<file path="src/rtl/mem_arbiter_if.sv">
// CPU imem/dmem request ports and the unified memory port of the arbiter.
// slave = arbiter side, master = CPU core and memory side.
interface mem_arbiter_if;
  logic [31:0] imem_addr;
  logic [3:0]  imem_rmask;
  logic [31:0] imem_rdata;
  logic        imem_resp;
  logic [31:0] dmem_addr;
  logic [3:0]  dmem_rmask;
  logic [3:0]  dmem_wmask;
  logic [31:0] dmem_wdata;
  logic [31:0] dmem_rdata;
  logic        dmem_resp;
  logic [31:0] mem_addr;
  logic [3:0]  mem_rmask;
  logic [3:0]  mem_wmask;
  logic [31:0] mem_wdata;
  logic [31:0] mem_rdata;
  logic        mem_resp;

  modport slave (
    input  imem_addr, imem_rmask,
    output imem_rdata, imem_resp,
    input  dmem_addr, dmem_rmask,
    input  dmem_wmask, dmem_wdata,
    output dmem_rdata, dmem_resp,
    output mem_addr, mem_rmask,
    output mem_wmask, mem_wdata,
    input  mem_rdata, mem_resp
  );

  modport master (
    output imem_addr, imem_rmask,
    input  imem_rdata, imem_resp,
    output dmem_addr, dmem_rmask,
    output dmem_wmask, dmem_wdata,
    input  dmem_rdata, dmem_resp,
    input  mem_addr, mem_rmask,
    input  mem_wmask, mem_wdata,
    output mem_rdata, mem_resp
  );
endinterface

</file>
<file path="src/rtl/mem_arbiter.sv">
// Merges imem/dmem onto one memory port: one pending slot per port,
// one outstanding transaction, round-robin on ties, sticky error flags.
// Ports: clk, rst (sync, active high), bus (mem_arbiter_if.slave),
// err_overrun, err_spurious, err_timeout.
module mem_arbiter #(
  parameter int TIMEOUT_CYCLES = 1024,
  parameter int CNT_W          = 11
) (
  input  logic clk,
  input  logic rst,
  mem_arbiter_if.slave bus,
  output logic err_overrun,
  output logic err_spurious,
  output logic err_timeout
);

  typedef enum logic [1:0] {IDLE, ISSUE, WAIT} state_t;

  state_t state, nxt;

  logic        i_vld;
  logic [31:0] i_addr;
  logic [3:0]  i_rmask;
  logic        d_vld;
  logic [31:0] d_addr;
  logic [3:0]  d_rmask;
  logic [3:0]  d_wmask;
  logic [31:0] d_wdata;

  logic own_d;
  logic last_d;
  logic [CNT_W-1:0] cnt;

  logic i_req, d_req;
  logic pick_d;
  logic tmo_hit, done;

  assign i_req = |bus.imem_rmask;
  assign d_req = |bus.dmem_rmask | |bus.dmem_wmask;

  // On a tie the port that did not win last time gets the grant.
  assign pick_d = d_vld & (~i_vld | ~last_d);

  assign tmo_hit = (state == WAIT) & ~bus.mem_resp
                 & (cnt == CNT_W'(TIMEOUT_CYCLES - 1));
  assign done = (state == WAIT) & (bus.mem_resp | tmo_hit);

  always_comb begin
    nxt = state;
    unique case (state)
      IDLE:    if (i_vld | d_vld) nxt = ISSUE;
      ISSUE:   nxt = WAIT;
      WAIT:    if (done) nxt = IDLE;
      default: nxt = IDLE;
    endcase
  end

  always_comb begin
    bus.mem_addr   = '0;
    bus.mem_rmask  = '0;
    bus.mem_wmask  = '0;
    bus.mem_wdata  = '0;
    bus.imem_resp  = 1'b0;
    bus.imem_rdata = '0;
    bus.dmem_resp  = 1'b0;
    bus.dmem_rdata = '0;
    if ((state == ISSUE) && !rst) begin
      if (own_d) begin
        bus.mem_addr  = d_addr & ~32'h3;
        bus.mem_rmask = d_rmask;
        bus.mem_wmask = d_wmask;
        bus.mem_wdata = d_wdata;
      end else begin
        bus.mem_addr  = i_addr & ~32'h3;
        bus.mem_rmask = i_rmask;
      end
    end
    // A timeout completes the request with zero data.
    if (done && !rst) begin
      if (own_d) begin
        bus.dmem_resp  = 1'b1;
        bus.dmem_rdata = bus.mem_resp ? bus.mem_rdata : '0;
      end else begin
        bus.imem_resp  = 1'b1;
        bus.imem_rdata = bus.mem_resp ? bus.mem_rdata : '0;
      end
    end
  end

  always_ff @(posedge clk) begin
    if (rst) begin
      state        <= IDLE;
      i_vld        <= 1'b0;
      i_addr       <= '0;
      i_rmask      <= '0;
      d_vld        <= 1'b0;
      d_addr       <= '0;
      d_rmask      <= '0;
      d_wmask      <= '0;
      d_wdata      <= '0;
      own_d        <= 1'b0;
      last_d       <= 1'b0;
      cnt          <= '0;
      err_overrun  <= 1'b0;
      err_spurious <= 1'b0;
      err_timeout  <= 1'b0;
    end else begin
      state <= nxt;
      if ((state == IDLE) && (i_vld | d_vld)) begin
        own_d  <= pick_d;
        last_d <= pick_d;
      end
      if (state == ISSUE) cnt <= '0;
      else if ((state == WAIT) && !done) cnt <= cnt + 1'b1;

      if (i_req) begin
        if (i_vld) err_overrun <= 1'b1;
        else begin
          i_vld   <= 1'b1;
          i_addr  <= bus.imem_addr;
          i_rmask <= bus.imem_rmask;
        end
      end
      if (done && !own_d) i_vld <= 1'b0;

      if (d_req) begin
        if (d_vld) err_overrun <= 1'b1;
        else begin
          d_vld   <= 1'b1;
          d_addr  <= bus.dmem_addr;
          d_rmask <= bus.dmem_rmask;
          d_wmask <= bus.dmem_wmask;
          d_wdata <= bus.dmem_wdata;
        end
      end
      if (done && own_d) d_vld <= 1'b0;

      if (bus.mem_resp && (state != WAIT)) err_spurious <= 1'b1;
      if (tmo_hit) err_timeout <= 1'b1;
    end
  end

endmodule

</file>
<file path="src/flat_wrapper.sv">
// flat-port wrapper written by rule: the top's interface ports become plain ports
module mem_arbiter_flat 
#(
  parameter int TIMEOUT_CYCLES = 1024,
  parameter int CNT_W          = 11
)
  (clk, rst, err_overrun, err_spurious, err_timeout, bus_imem_addr, bus_imem_rmask, bus_imem_rdata, bus_imem_resp, bus_dmem_addr, bus_dmem_rmask, bus_dmem_wmask, bus_dmem_wdata, bus_dmem_rdata, bus_dmem_resp, bus_mem_addr, bus_mem_rmask, bus_mem_wmask, bus_mem_wdata, bus_mem_rdata, bus_mem_resp);
  mem_arbiter_if bus_i ();
  input  logic clk;
  input  logic rst;
  output logic err_overrun;
  output logic err_spurious;
  output logic err_timeout;
  input wire logic [$bits(bus_i.imem_addr)-1:0] bus_imem_addr;
  input wire logic [$bits(bus_i.imem_rmask)-1:0] bus_imem_rmask;
  output wire logic [$bits(bus_i.imem_rdata)-1:0] bus_imem_rdata;
  output wire logic [$bits(bus_i.imem_resp)-1:0] bus_imem_resp;
  input wire logic [$bits(bus_i.dmem_addr)-1:0] bus_dmem_addr;
  input wire logic [$bits(bus_i.dmem_rmask)-1:0] bus_dmem_rmask;
  input wire logic [$bits(bus_i.dmem_wmask)-1:0] bus_dmem_wmask;
  input wire logic [$bits(bus_i.dmem_wdata)-1:0] bus_dmem_wdata;
  output wire logic [$bits(bus_i.dmem_rdata)-1:0] bus_dmem_rdata;
  output wire logic [$bits(bus_i.dmem_resp)-1:0] bus_dmem_resp;
  output wire logic [$bits(bus_i.mem_addr)-1:0] bus_mem_addr;
  output wire logic [$bits(bus_i.mem_rmask)-1:0] bus_mem_rmask;
  output wire logic [$bits(bus_i.mem_wmask)-1:0] bus_mem_wmask;
  output wire logic [$bits(bus_i.mem_wdata)-1:0] bus_mem_wdata;
  input wire logic [$bits(bus_i.mem_rdata)-1:0] bus_mem_rdata;
  input wire logic [$bits(bus_i.mem_resp)-1:0] bus_mem_resp;
  assign bus_i.imem_addr = bus_imem_addr;
  assign bus_i.imem_rmask = bus_imem_rmask;
  assign bus_imem_rdata = bus_i.imem_rdata;
  assign bus_imem_resp = bus_i.imem_resp;
  assign bus_i.dmem_addr = bus_dmem_addr;
  assign bus_i.dmem_rmask = bus_dmem_rmask;
  assign bus_i.dmem_wmask = bus_dmem_wmask;
  assign bus_i.dmem_wdata = bus_dmem_wdata;
  assign bus_dmem_rdata = bus_i.dmem_rdata;
  assign bus_dmem_resp = bus_i.dmem_resp;
  assign bus_mem_addr = bus_i.mem_addr;
  assign bus_mem_rmask = bus_i.mem_rmask;
  assign bus_mem_wmask = bus_i.mem_wmask;
  assign bus_mem_wdata = bus_i.mem_wdata;
  assign bus_i.mem_rdata = bus_mem_rdata;
  assign bus_i.mem_resp = bus_mem_resp;
  mem_arbiter #(.TIMEOUT_CYCLES(TIMEOUT_CYCLES), .CNT_W(CNT_W)) u_core (.clk(clk), .rst(rst), .bus(bus_i), .err_overrun(err_overrun), .err_spurious(err_spurious), .err_timeout(err_timeout));
endmodule
</file>
<file path="config.mk">
export PLATFORM = asap7
export DESIGN_NAME = mem_arbiter_flat
export DESIGN_NICKNAME = d
export VERILOG_FILES = /design/src/rtl/mem_arbiter_if.sv /design/src/rtl/mem_arbiter.sv /design/src/flat_wrapper.sv
export SDC_FILE = /design/constraint.sdc
export NUM_CORES = 1
export LEC_CHECK = 0
export BUFFER_PORTS_ARGS = -buffer_cell BUFx2_ASAP7_75t_R
export CELL_PAD_IN_SITES_DETAIL_PLACEMENT = 2
export CELL_PAD_IN_SITES_GLOBAL_PLACEMENT = 2
export CORE_MARGIN = 1.5
export CORE_UTILIZATION = 33
export CORNER = BC
export CTS_BUF_LIST = BUFx4_ASAP7_75t_R BUFx8_ASAP7_75t_R
export CTS_CLUSTER_DIAMETER = 30
export DETAILED_ROUTE_END_ITERATION = 8
export PLACE_DENSITY_LB_ADDON = 0.1
export SLEW_MARGIN = 5
export SYNTH_ARGS = -nofsm -noshare
export SYNTH_HDL_FRONTEND = slang
export SYNTH_SLANG_ARGS = --single-unit
export TNS_END_PERCENT = 20
</file>
<file path="constraint.sdc">
# times in ps, capacitances in fF
create_clock -name clk -period 580 [get_ports clk]
set_input_delay 58 -clock clk [delete_from_list [all_inputs] [get_ports clk]]
set_output_delay 58 -clock clk [all_outputs]
set_load 1 [all_outputs]
</file>
==> reports/metrics.csv, run 1 <==
metric,value,unit
status,"complete, no violations",
r2r_slack,316,ps
cts_tree,built,
port_buffers,277,
fin_tns_setup,0,ps
ys_seq_area_frac,0.409,
drive_above_1_share,0.577,
reg2reg_to,u_core.d_vld,
setup_violations,0,
grt_overflow,0,
totalWireLength,2.72,mm
hold_end,u_core.d_wdata[14],
wirelength_m2,967,um
n_fill_cell,1715,
core-area,259,um2
yosys_most_used_dff,DFFHQNx1,
crit_fanout,20,
tightest_slew,262,ps
r2r_start,u_core.last_d,
rsz0062_at_grt,false,
seqPwrFrac,0.449,
cts.sink_count,123,
dieArea,373,um2
netlist_top_cells_count,"OA211x2, DFFHQNx1, NAND2x1",
htreeDepth,4,
slowest_delay,82,ps
worst_path_max_delay_cell,DFFHQNx1,
arrival,339,ps
finalCritPeriodShare,0.684,
grt_max_degree,111,
path_class,flop to primary output,
ys_async_sr_fraction,0,
nNetsFinal,1067,
synthTopCellsByArea,"DFFHQNx1, OA211x2, NAND2x1",
wl_m4,259,um
worstHoldStart,bus_dmem_wdata[14],
yosysTopAreaCell,DFFHQNx1,
ys_types,28,
cts-root-buf,BUFx4,
die_h,19.3,um
pwr-share-comb,0.166,
die_w,19.3,um
m3_length,1.25,mm
clock_latency,57,ps
grt_pass1_wl,4.02,mm
grt_util_all_layers,0.0857,
cp_cell_sequence,INVx2 -> NAND2x2 -> BUFx3 -> NOR2x1 -> BUFx2,
gp_congestion,0.557,
diodes,0,
powerDensity,7200,nW/um2
yosysMostFrequentCell,OA211x2,
postSynthAreaPerCell,0.128,um2
switchingPower,0.233,mW
critPathRequiredTime,522,ps
cts-hold-fix-buffers,0,
numCtsBuffers,17,
ys_ff_latch,123,
cp-start-kind,flop,
fmax,2.52,GHz
ys_warn_count,1,
path_clk_slew,15,ps
power_frac_clock,0.384,
final_util,0.434,
p_int,0.575,mW
p_sw_frac,0.288,
drc_errors,0,
end_kind,primary output,
ir_worst_vdd,2.40,mV
hold_depth,2,
vias,7199,
cts_resized,0,
slew_headroom,0.181,
ant_nets,0,
reg2regPathDepth,4,
skew,3.58,ps
wl_per_cell,2.58,um
drtIter0Drc,133,
first_pass_iters,4,
io-pin-count,284,
cts_setup_buffers,0,
power.total,0.808,mW
synth_top_area_frac,0.409,
rows,59,
vias_per_cell,6.82,
slew_violations,0,
dp_hpwl,2.02,mm
finalCriticalPeriod,397,ps
drv_cap,0,
min_path_type,input port to flop,
area_growth,28.0,%
grt_pass1_vias,7287,
initial_core_util,0.339,
power.leakage,71.0,nW
hold_violations,0,
netlist_instances,685,
cts_max_path_buffers,2,
synth_area,87.7,um2
-- worst max-delay path by stage --
| stage | end | slack, ps | from | depth (start not counted) |
|---|---|---|---|---|
| 3_3_place_gp | bus_dmem_rdata[19] | 212 | rst | 6 |
| 5_1_grt | bus_mem_wdata[5] | 165 | u_core.last_d | 5 |
| 2_1_floorplan | bus_dmem_rdata[10] | 334 | rst | 6 |
| 3_5_place_dp | bus_dmem_rdata[0] | 207 | rst | 6 |
| 4_1_cts | bus_mem_wdata[20] | 178 | u_core.last_d | 5 |
| 6_report | bus_mem_wdata[5] | 183 | u_core.last_d | 5 |
-- sequential cells by signal, summed over array words and instances (netlist names) --
| signal | flops |
|---|---|
| u_core.err_overrun | 1 |
| u_core.i_vld | 1 |
| u_core.err_timeout | 1 |
| u_core.i_rmask | 4 |
| u_core.i_addr | 30 |
| u_core.d_rmask | 4 |
| u_core.cnt | 11 |
| u_core.last_d | 1 |
| u_core.d_wdata | 32 |
| u_core.state | 2 |
| u_core.err_spurious | 1 |
| u_core.d_vld | 1 |
| u_core.d_addr | 30 |
| u_core.d_wmask | 4 |
-- per-layer routing --
metal  share of wire  vias up  GRT usage
M3              0.46      414      0.169
M2              0.36     3777      0.167
M6                 0        2          0
M5             0.089        2     0.0405
M1                 -     2806          -
M7                 0        -          0
M4             0.095      198     0.0453
-- metrics by stage --
| stage | instance area [um2] | std cells | hold slack (ps) | setup WS [ps] |
|---|---|---|---|---|
| finish | 112 | 1055 | 18.3 | 183 |
| CTS | 112 | 1055 | 16.4 | 178 |
| global route | 112 | 1055 | 13.0 | 165 |
| floorplan | 87.8 | 686 | 41.7 | 334 |
| global placement | 107 | 1023 | 43.5 | 212 |
| detailed placement | 107 | 1023 | 43.3 | 207 |
-- worst max-delay path: cells and delay by family (launching register included) --
family        cells  cell delay [ps]
buf+inv           3              108
flops             1               82
simple gates      2               72
-- power groups by stage --
stage	clock (mW)	combinational, mW	sequential, mW
6_report	0.311	0.134	0.363
5_1_grt	0.327	0.142	0.364
4_1_cts	0.316	0.135	0.364
3_5_place_dp	0	0.134	0.373
3_3_place_gp	0	0.132	0.372
2_1_floorplan	0	0.0986	0.369
-- logic make-up (layout without fill, tap and decap cells) --
kind of cell,count (synthesis),after routing,synth area share
buffers and inverters,111,362,0.0795
other,1,2,0.000499
XOR/XNOR,2,2,0.00366
AND/OR/NAND/NOR,260,260,0.266
AO/OA/AOI/OAI,188,188,0.242
flip-flops,123,123,0.409
-- placed cells by master (no fill, tap or decap), types with 2 or more instances in the layout --
| cell | count |
|---|---|
| DFFHQNx1 | 123 |
| BUFx4 | 2 |
| CKINVDCx5p33 | 2 |
| AO21x1 | 30 |
| NOR2x1 | 43 |
| AND2x2 | 70 |
| XOR2x2 | 2 |
| TIELOx1 | 2 |
| OR4x1 | 6 |
| BUFx8 | 17 |
| NAND2x1 | 112 |
| INVx5 | 2 |
| INVx2 | 2 |
| AOI211x1 | 3 |
| BUFx2 | 277 |
| INVx4 | 4 |
| AO22x1 | 3 |
| OA211x2 | 137 |
| AND3x2 | 3 |
| AND3x1 | 7 |
| BUFx3 | 8 |
| OA21x2 | 4 |
| OAI21x1 | 9 |
| AOI21x1 | 2 |
| INVx1 | 43 |
| OR3x1 | 9 |
| AND4x1 | 3 |
| INVx6 | 3 |
| OR2x2 | 2 |
-- area by class of cell --
class	instances	area, um2	area share
multi-input cells	450	44.8	0.399
flip-flops and latches	123	35.9	0.319
repair buffers	285	20.9	0.186
well taps	118	3.44	0.0306
clock buffers	19	3.18	0.0283
inverters	45	2.00	0.0178
clock inverters	13	1.97	0.0175
tie cells	2	0.0875	0.000779
(Power assumes the default switching activity.)
==> run 2, diff against run 1 <==
--- a/config.mk
+++ b/config.mk
@@ -5,11 +5,12 @@
 export SDC_FILE = /design/constraint.sdc
 export NUM_CORES = 1
 export LEC_CHECK = 0
+export ABC_AREA = 1
 export BUFFER_PORTS_ARGS = -buffer_cell BUFx2_ASAP7_75t_R
 export CELL_PAD_IN_SITES_DETAIL_PLACEMENT = 2
 export CELL_PAD_IN_SITES_GLOBAL_PLACEMENT = 2
 export CORE_MARGIN = 1.5
-export CORE_UTILIZATION = 33
+export CORE_UTILIZATION = 29
 export CORNER = BC
 export CTS_BUF_LIST = BUFx4_ASAP7_75t_R BUFx8_ASAP7_75t_R
 export CTS_CLUSTER_DIAMETER = 30
==> constraint.sdc (replaced) <==
# times in ps, capacitances in fF
create_clock -name clk -period 330 [get_ports clk]
set_input_delay 33 -clock clk [delete_from_list [all_inputs] [get_ports clk]]
set_output_delay 33 -clock clk [all_outputs]
set_load 1 [all_outputs]
==> run 2 against run 1 <==
Register-to-register slack got worse by 200 ps. Clock skew is 0.26 ps lower. Die area grew 30%. Worst setup slack worse by 170 ps. Hold slack worse by 15 ps. Non-clock buffer count increased by 186. Global-route usage decreased by 0.54 points. Core utilization is 3.5 points lower. Critical endpoint is now bus_dmem_rdata[3]. Sequential cell count stayed put. Sequential power rose by 75%. Cell area grew 28%. Largest power group unchanged. Combinational power grew to 2.6 times the previous value.
==> reports/metrics.csv, run 2 <==
metric,value,unit,change
ant_nets,0,,unchanged
stdcell_count,1405,,was 1055
hold_depth,4,,was 2
clock_latency,59,ps,was 57 ps
dp_cells,1197,,was 1023
power.leakage,87.1,nW,was 71.0 nW
path_delay_family,simple AND/OR/NAND/NOR gates,,was buffers and inverters
drive_above_1_share,0.576,,was 0.577
finalCritPeriodShare,0.954,,
dp_hpwl,2.23,mm,was 2.02 mm
vias_per_cell,6.05,,was 6.82
min_path_type,input port to flop,,unchanged
synth_top_area_frac,0.342,,was 0.409
synth_comb_area_leader,simple AND/OR/NAND/NOR gates,,unchanged
htreeDepth,4,,unchanged
setup_ws,15.1,ps,was 183 ps
placed_cell_area,126,um2,was 107 um2
ys_ff_latch,123,,unchanged
first_pass_iters,3,,was 4
nNetsFinal,1395,,was 1067
path_class,flop to primary output,,unchanged
reg2reg_to,u_core.i_addr[20],,was u_core.d_vld
ir_worst_vdd,3.09,mV,was 2.40 mV
diodes,0,,unchanged
cts_max_path_buffers,2,,unchanged
pre_cts_ws,50.8,ps,was 207 ps
ys_types,24,,was 28
ys_seq_area_frac,0.342,,was 0.409
layout_common_cells,"BUFx2, NOR2x1, DFFHQNx1",,"was BUFx2, OA211x2, DFFHQNx1"
final_common_cell,BUFx2,,unchanged
powerDensity,10600,nW/um2,was 7200 nW/um2
r2r_start,u_core.i_vld,,was u_core.last_d
r2r_slack,120,ps,was 316 ps
synth_adder_area_share,0,,unchanged
synth_area,105,um2,was 87.7 um2
finalCriticalPeriod,315,ps,
cts.sink_count,123,,unchanged
synth_xor_area_frac,0.00764,,was 0.00366
synthSimpleGateAreaFrac,0.402,,was 0.266
path_clk_slew,13,ps,was 15 ps
yosys_most_used_dff,DFFHQNx1,,unchanged
dieArea,485,um2,was 373 um2
slew_headroom,0.579,,was 0.181
drc_errors,0,,unchanged
power.total,1.52,mW,was 0.808 mW
core-area,359,um2,was 259 um2
status,"complete, no violations",,unchanged
grt_max_degree,64,,was 111
critPathRequiredTime,297,ps,was 522 ps
largest_register,u_core.d_wdata,,unchanged
cp_cell_sequence,NOR2x2 -> NAND2x2 -> NOR2x2 -> AOI21x1 -> NOR2x2 -> NAND2x2 -> BUFx4f -> NOR2x2 -> BUFx2,,was INVx2 -> NAND2x2 -> BUFx3 -> NOR2x1 -> BUFx2
postSynthAreaPerCell,0.127,um2,was 0.128 um2
synth_compound_area_frac,0.180,,was 0.242
rsz0062_at_grt,false,,unchanged
drtIter0Drc,76,,was 133
arrival,282,ps,was 339 ps
cts_tree,built,,unchanged
wl_per_cell,2.27,um,was 2.58 um
multi_input_area,62.1,um2,was 44.8 um2
initial_core_util,0.292,,was 0.339
die_h,22.0,um,was 19.3 um
io-pin-count,284,,unchanged
fin_tns_setup,0,ps,unchanged
largestRegisters,"u_core.d_wdata (32), u_core.d_addr (30), u_core.i_addr (30)",,unchanged
grt_pass1_vias,8788,,was 7287
largest_register_ffs,32,,unchanged
cp-start-kind,flop,,unchanged
worst_path_max_delay_cell,DFFHQNx2,,was DFFHQNx1
cts-root-buf,BUFx4,,unchanged
reg2regPathDepth,5,,was 4
area_growth,36.4,%,was 28.0%
worstHoldStart,bus_dmem_wmask[3],,was bus_dmem_wdata[14]
gp_congestion,0.539,,was 0.557
yosysMostFrequentCell,NOR2x1,,was OA211x2
whs,3.27,ps,was 18.3 ps
n_fill_cell,2347,,was 1715
crit_top_cell,NOR2x2,,
slew_violations,0,,unchanged
grt_overflow,0,,unchanged
skew,3.32,ps,was 3.58 ps
fin_area,143,um2,was 112 um2
path_buf_inv,2,,was 3
hold_end,u_core.d_wmask[3],,was u_core.d_wdata[14]
ys_async_sr_fraction,0,,unchanged
final_util,0.398,,was 0.434
hold_violations,0,,unchanged
crit_fanout,14,,was 20
die_w,22.0,um,was 19.3 um
totalWireLength,3.18,mm,was 2.72 mm
numCtsBuffers,17,,unchanged
vias,8503,,was 7199
ff_latch_area,35.9,um2,about the same
grt_pass1_wl,4.89,mm,was 4.02 mm
netlist_instances,824,,was 685
rows,70,,was 59
netlist_top_cells_count,"NOR2x1, DFFHQNx1, NAND2x1",,"was OA211x2, DFFHQNx1, NAND2x1"
slowest_delay,49,ps,was 82 ps
grt_util_all_layers,0.0803,,was 0.0857
port_buffers,277,,unchanged
yosysTopAreaCell,DFFHQNx1,,unchanged
end_kind,primary output,,unchanged
setup_violations,0,,unchanged
ys_warn_count,1,,unchanged
synthTopCellsByArea,"DFFHQNx1, NOR2x1, NOR2x2",,"was DFFHQNx1, OA211x2, NAND2x1"
fmax,3.18,GHz,
tightest_slew,135,ps,was 262 ps
drv_cap,0,,unchanged
## run 2: changes by cell type in the layout (fill, tap and decap cells not counted), moves of 17 or more
cell / previous run / this run
AO21x1: 30 / 10
BUFx2: 277 / 446
INVx1: 43 / 26
NAND2x1: 112 / 92
NOR2x1: 43 / 188
NOR2x2: 0 / 63
OA211x2: 137 / 34
OA21x2: 4 / 32
OAI21x1: 9 / 74
## run 2: where the power goes
group          internal, mW  leakage (nW)  switching [mW]
sequential            0.607          19.8          0.0299
clock                 0.305          3.58           0.228
combinational         0.168          63.7           0.180
total                  1.08          87.1           0.438
## run 2: cell type report
cell class / count / share of cell area
Clock buffer: 24 / 0.0268
Multi-Input combinational cell: 609 / 0.433
Sequential cell: 123 / 0.251
Tie cell: 2 / 0.000611
Tap cell: 140 / 0.0285
Timing Repair Buffer: 471 / 0.247
Clock inverter: 8 / 0.00356
Inverter: 28 / 0.00886
## run 2: worst min-delay path: stages
cell,delay (ps)
BUFx2,11
BUFx2,14
OAI21x1,8
NOR2x1,7
## run 2: cell families after synthesis
family                    count (synthesis)
buffers and inverters                    91
AOI/OAI and AO/OA                       168
other                                     1
and+or+nand+nor                         436
xor gates and xnor gates                  5
DFF                                     123
## run 2: worst max path at each step
| stage | slack [ps] | start | depth (start not counted) | end |
|---|---|---|---|---|
| floorplan | 100 | u_core.cnt[0] | 8 | bus_imem_rdata[10] |
| global placement | 52 | u_core.cnt[0] | 9 | bus_imem_rdata[16] |
| finish | 15 | u_core.cnt[0] | 9 | bus_dmem_rdata[3] |
| CTS | 0.9 | u_core.cnt[0] | 9 | bus_imem_rdata[12] |
| detailed placement | 51 | u_core.cnt[0] | 9 | bus_imem_rdata[12] |
| global route | 0.09 | u_core.cnt[0] | 9 | bus_dmem_rdata[0] |
## run 2: timing repair
action / 4_1_cts / 5_1_grt
resized for setup: 5 / 2
hold buffers: 168 / 1
setup buffers: 1 / 6
setup endpoints to repair: 43 / 58
hold endpoints to repair: 103 / 1
pin swaps: 0 / 0
## run 2: metal layers
metal	vias to the layer above	wire length [um]	global-route usage
M1	3457	-	-
M2	4481	1350	0.181
M3	422	1350	0.145
M4	143	338	0.0417
M5	0	148	0.0283
M6	0	0	0
M7	-	0	0
==> run 3, diff against run 2 <==
--- a/config.mk
+++ b/config.mk
@@ -9,6 +9,7 @@
 export BUFFER_PORTS_ARGS = -buffer_cell BUFx2_ASAP7_75t_R
 export CELL_PAD_IN_SITES_DETAIL_PLACEMENT = 2
 export CELL_PAD_IN_SITES_GLOBAL_PLACEMENT = 2
+export CORE_ASPECT_RATIO = 1.25
 export CORE_MARGIN = 1.5
 export CORE_UTILIZATION = 29
 export CORNER = BC
==> constraint.sdc (replaced) <==
# times in ps, capacitances in fF
create_clock -name clk -period 330 [get_ports clk]
set_input_delay 49.5 -clock clk [delete_from_list [all_inputs] [get_ports clk]]
set_output_delay 49.5 -clock clk [all_outputs]
set_load 1 [all_outputs]
==> run 3 against run 2 <==
Via count down 7.9%. Clock skew up 1.6 ps. Critical endpoint is now bus_dmem_rdata[29]. Clock power about the same. Total power down 2.6%. Largest cell class unchanged. Critical path depth unchanged. Non-clock buffer count down 139. Register-to-register slack better by 3 ps.
==> reports/metrics.csv, run 3 (synthesized netlist as in run 2, its figures left out) <==
metric,value,unit,change
vias,7832,,was 8503
cts.sink_count,123,,unchanged
rows,78,,was 70
finalCriticalPeriod,315,ps,about the same
largestRegisters,"u_core.d_wdata (32), u_core.d_addr (30), u_core.i_addr (30)",,unchanged
io-pin-count,284,,unchanged
status,"complete, no violations",,unchanged
initial_core_util,0.294,,was 0.292
reg2reg_to,u_core.i_addr[19],,was u_core.i_addr[20]
seqPwrFrac,0.431,,was 0.420
top_usage_layer,M2,,unchanged
critPathRequiredTime,281,ps,was 297 ps
numCtsBuffers,17,,unchanged
slew_headroom,0.496,,was 0.579
dieArea,486,um2,was 485 um2
m3_length,1.25,mm,was 1.35 mm
area_growth,27.7,%,was 36.4%
finalCritPeriodShare,0.953,,was 0.954
clock_latency,61,ps,was 59 ps
drc_errors,0,,unchanged
p_sw_frac,0.297,,was 0.288
first_pass_iters,3,,unchanged
hold_violations,0,,unchanged
min_path_type,input port to flop,,unchanged
path_clk_slew,13,ps,about the same
switchingPower,0.439,mW,was 0.438 mW
core-area,357,um2,was 359 um2
ir_worst_vdd,2.68,mV,was 3.09 mV
diodes,0,,unchanged
drv_cap,0,,unchanged
power.leakage,82.9,nW,was 87.1 nW
cts_max_path_buffers,2,,unchanged
hold_end,u_core.d_addr[24],,was u_core.d_wmask[3]
grt_pass1_vias,7971,,was 8788
die_w,20.0,um,was 22.0 um
tightest_slew,161,ps,was 135 ps
gp_congestion,0.543,,was 0.539
r2r_slack,123,ps,was 120 ps
cts_tree,built,,unchanged
dp_hpwl,2.20,mm,was 2.23 mm
hold_depth,3,,was 4
die_h,24.3,um,was 22.0 um
crit_top_cell,NOR2x2,,unchanged
power_frac_clock,0.361,,was 0.351
rsz0062_at_grt,false,,unchanged
slowest_delay,46,ps,was 49 ps
grt_max_degree,62,,was 64
slew_violations,0,,unchanged
arrival,265,ps,was 282 ps
worst-path-stages,9,,unchanged
use_m4,0.0478,,was 0.0417
drive_above_1_share,0.524,,was 0.576
setup_ws,15.4,ps,was 15.1 ps
grt_overflow,0,,unchanged
path_buf_inv,2,,unchanged
drtIter0Drc,83,,was 76
layout_common_cells,"BUFx2, NOR2x1, DFFHQNx1",,unchanged
worstHoldStart,bus_dmem_addr[24],,was bus_dmem_wmask[3]
path_class,flop to primary output,,unchanged
port_buffers,277,,unchanged
largest_register_ffs,32,,unchanged
grt_use_m3,0.135,,was 0.145
fin_tns_setup,0,ps,unchanged
setup_violations,0,,unchanged
startpoint,u_core.cnt[0],,unchanged
cp-start-kind,flop,,unchanged
htreeDepth,4,,unchanged
crit_fanout,12,,was 14
path_delay_family,simple AND/OR/NAND/NOR gates,,unchanged
wl_per_cell,2.33,um,was 2.27 um
reg2regPathDepth,5,,unchanged
p_int,1.04,mW,was 1.08 mW
pwr-share-comb,0.208,,was 0.229
r2r_start,u_core.i_vld,,unchanged
wirelength_m2,1.20,mm,was 1.35 mm
skew,4.96,ps,was 3.32 ps
pre_cts_ws,36.0,ps,was 50.8 ps
grt_pass1_wl,4.55,mm,was 4.89 mm
m2_usage,0.156,,was 0.181
final_common_cell,BUFx2,,unchanged
largest_register,u_core.d_wdata,,unchanged
cp_cell_sequence,NOR2x2 -> NAND2x2 -> NOR2x2 -> AOI21x1 -> NOR2x2 -> NAND2x2 -> BUFx12f -> NOR2x2 -> BUFx2,,was NOR2x2 -> NAND2x2 -> NOR2x2 -> AOI21x1 -> NOR2x2 -> NAND2x2 -> BUFx4f -> NOR2x2 -> BUFx2
end_kind,primary output,,unchanged
fmax,3.18,GHz,about the same
vias_per_cell,6.11,,was 6.05
cts-root-buf,BUFx4,,unchanged
totalWireLength,2.98,mm,was 3.18 mm
ant_nets,0,,unchanged
wl_m4,342,um,was 338 um
worst_path_max_delay_cell,DFFHQNx2,,unchanged
grt_util_all_layers,0.0752,,was 0.0803
nNetsFinal,1256,,was 1395
powerDensity,11000,nW/um2,was 10600 nW/um2
==> run 3: cell count changes in the layout (fill, tap and decap cells not counted), sizes merged <==
cell	previous run	this run
BUF	495	353
INV	36	39
==> run 3: final cells by class <==
cell class | instances | area [um2]
tie cells | 2 | 0.0875
flip-flops and latches | 123 | 35.9
multi-input cells | 609 | 62.1
clock buffers | 21 | 3.53
clock inverters | 11 | 0.831
repair buffers | 332 | 25.8
well taps | 156 | 4.55
fillers | 2247 | 223
inverters | 28 | 1.27
==> run 3: how the worst max path moves through the flow <==
| stage | endpoint | slack (ps) |
|---|---|---|
| final | bus_dmem_rdata[29] | 15 |
| after detailed placement | bus_dmem_rdata[29] | 36 |
| after floorplan | bus_imem_rdata[10] | 83 |
| after global routing | bus_dmem_rdata[29] | 0.1 |
| after global placement | bus_dmem_rdata[12] | 38 |
| after CTS | bus_dmem_rdata[23] | 0.9 |
==> run 3: repair_timing <==
action | in CTS | in global routing
hold endpoints to repair | 15 | 8
setup buffers | 8 | 6
hold buffers | 15 | 8
pin swaps | 3 | 5
gates resized for setup | 10 | 2
endpoints found under the setup margin | 60 | 40
cloned | 1 | 0
==> run 3: worst register-to-register path, stage by stage, from the launching register on <==
cell and delay (ps):
DFFHQNx1 47, INVx1 15, AO21x2 48, BUFx6f 40, NAND2x1 28, OA211x2 21
==> run 3: per-layer routing <==
metal,part of all wire,vias to the layer above
M1,-,3179
M2,0.40,4107
M3,0.42,401
M4,0.11,143
M5,0.065,2
M6,0,0
M7,0,-
==> run 3: power groups by stage <==
stage	Clock (mW)	Sequential, mW	Combinational, mW
finish	0.534	0.637	0.307
global route	0.569	0.640	0.325
CTS	0.551	0.638	0.307
detailed placement	0	0.653	0.300
global placement	0	0.653	0.299
floorplan	0	0.650	0.230
==> run 3: stage by stage <==
step                cell area, um2   util  std cells  power, mW  hold WS (ps)
floorplan                      105      -        825      0.880          35.7
global placement               126  0.353       1212      0.952          37.4
detailed placement             126  0.353       1212      0.953          37.4
CTS                            133  0.372       1268       1.50         0.155
global route                   134  0.375       1282       1.53        0.0773
finish                         134  0.375       1282       1.48          3.87
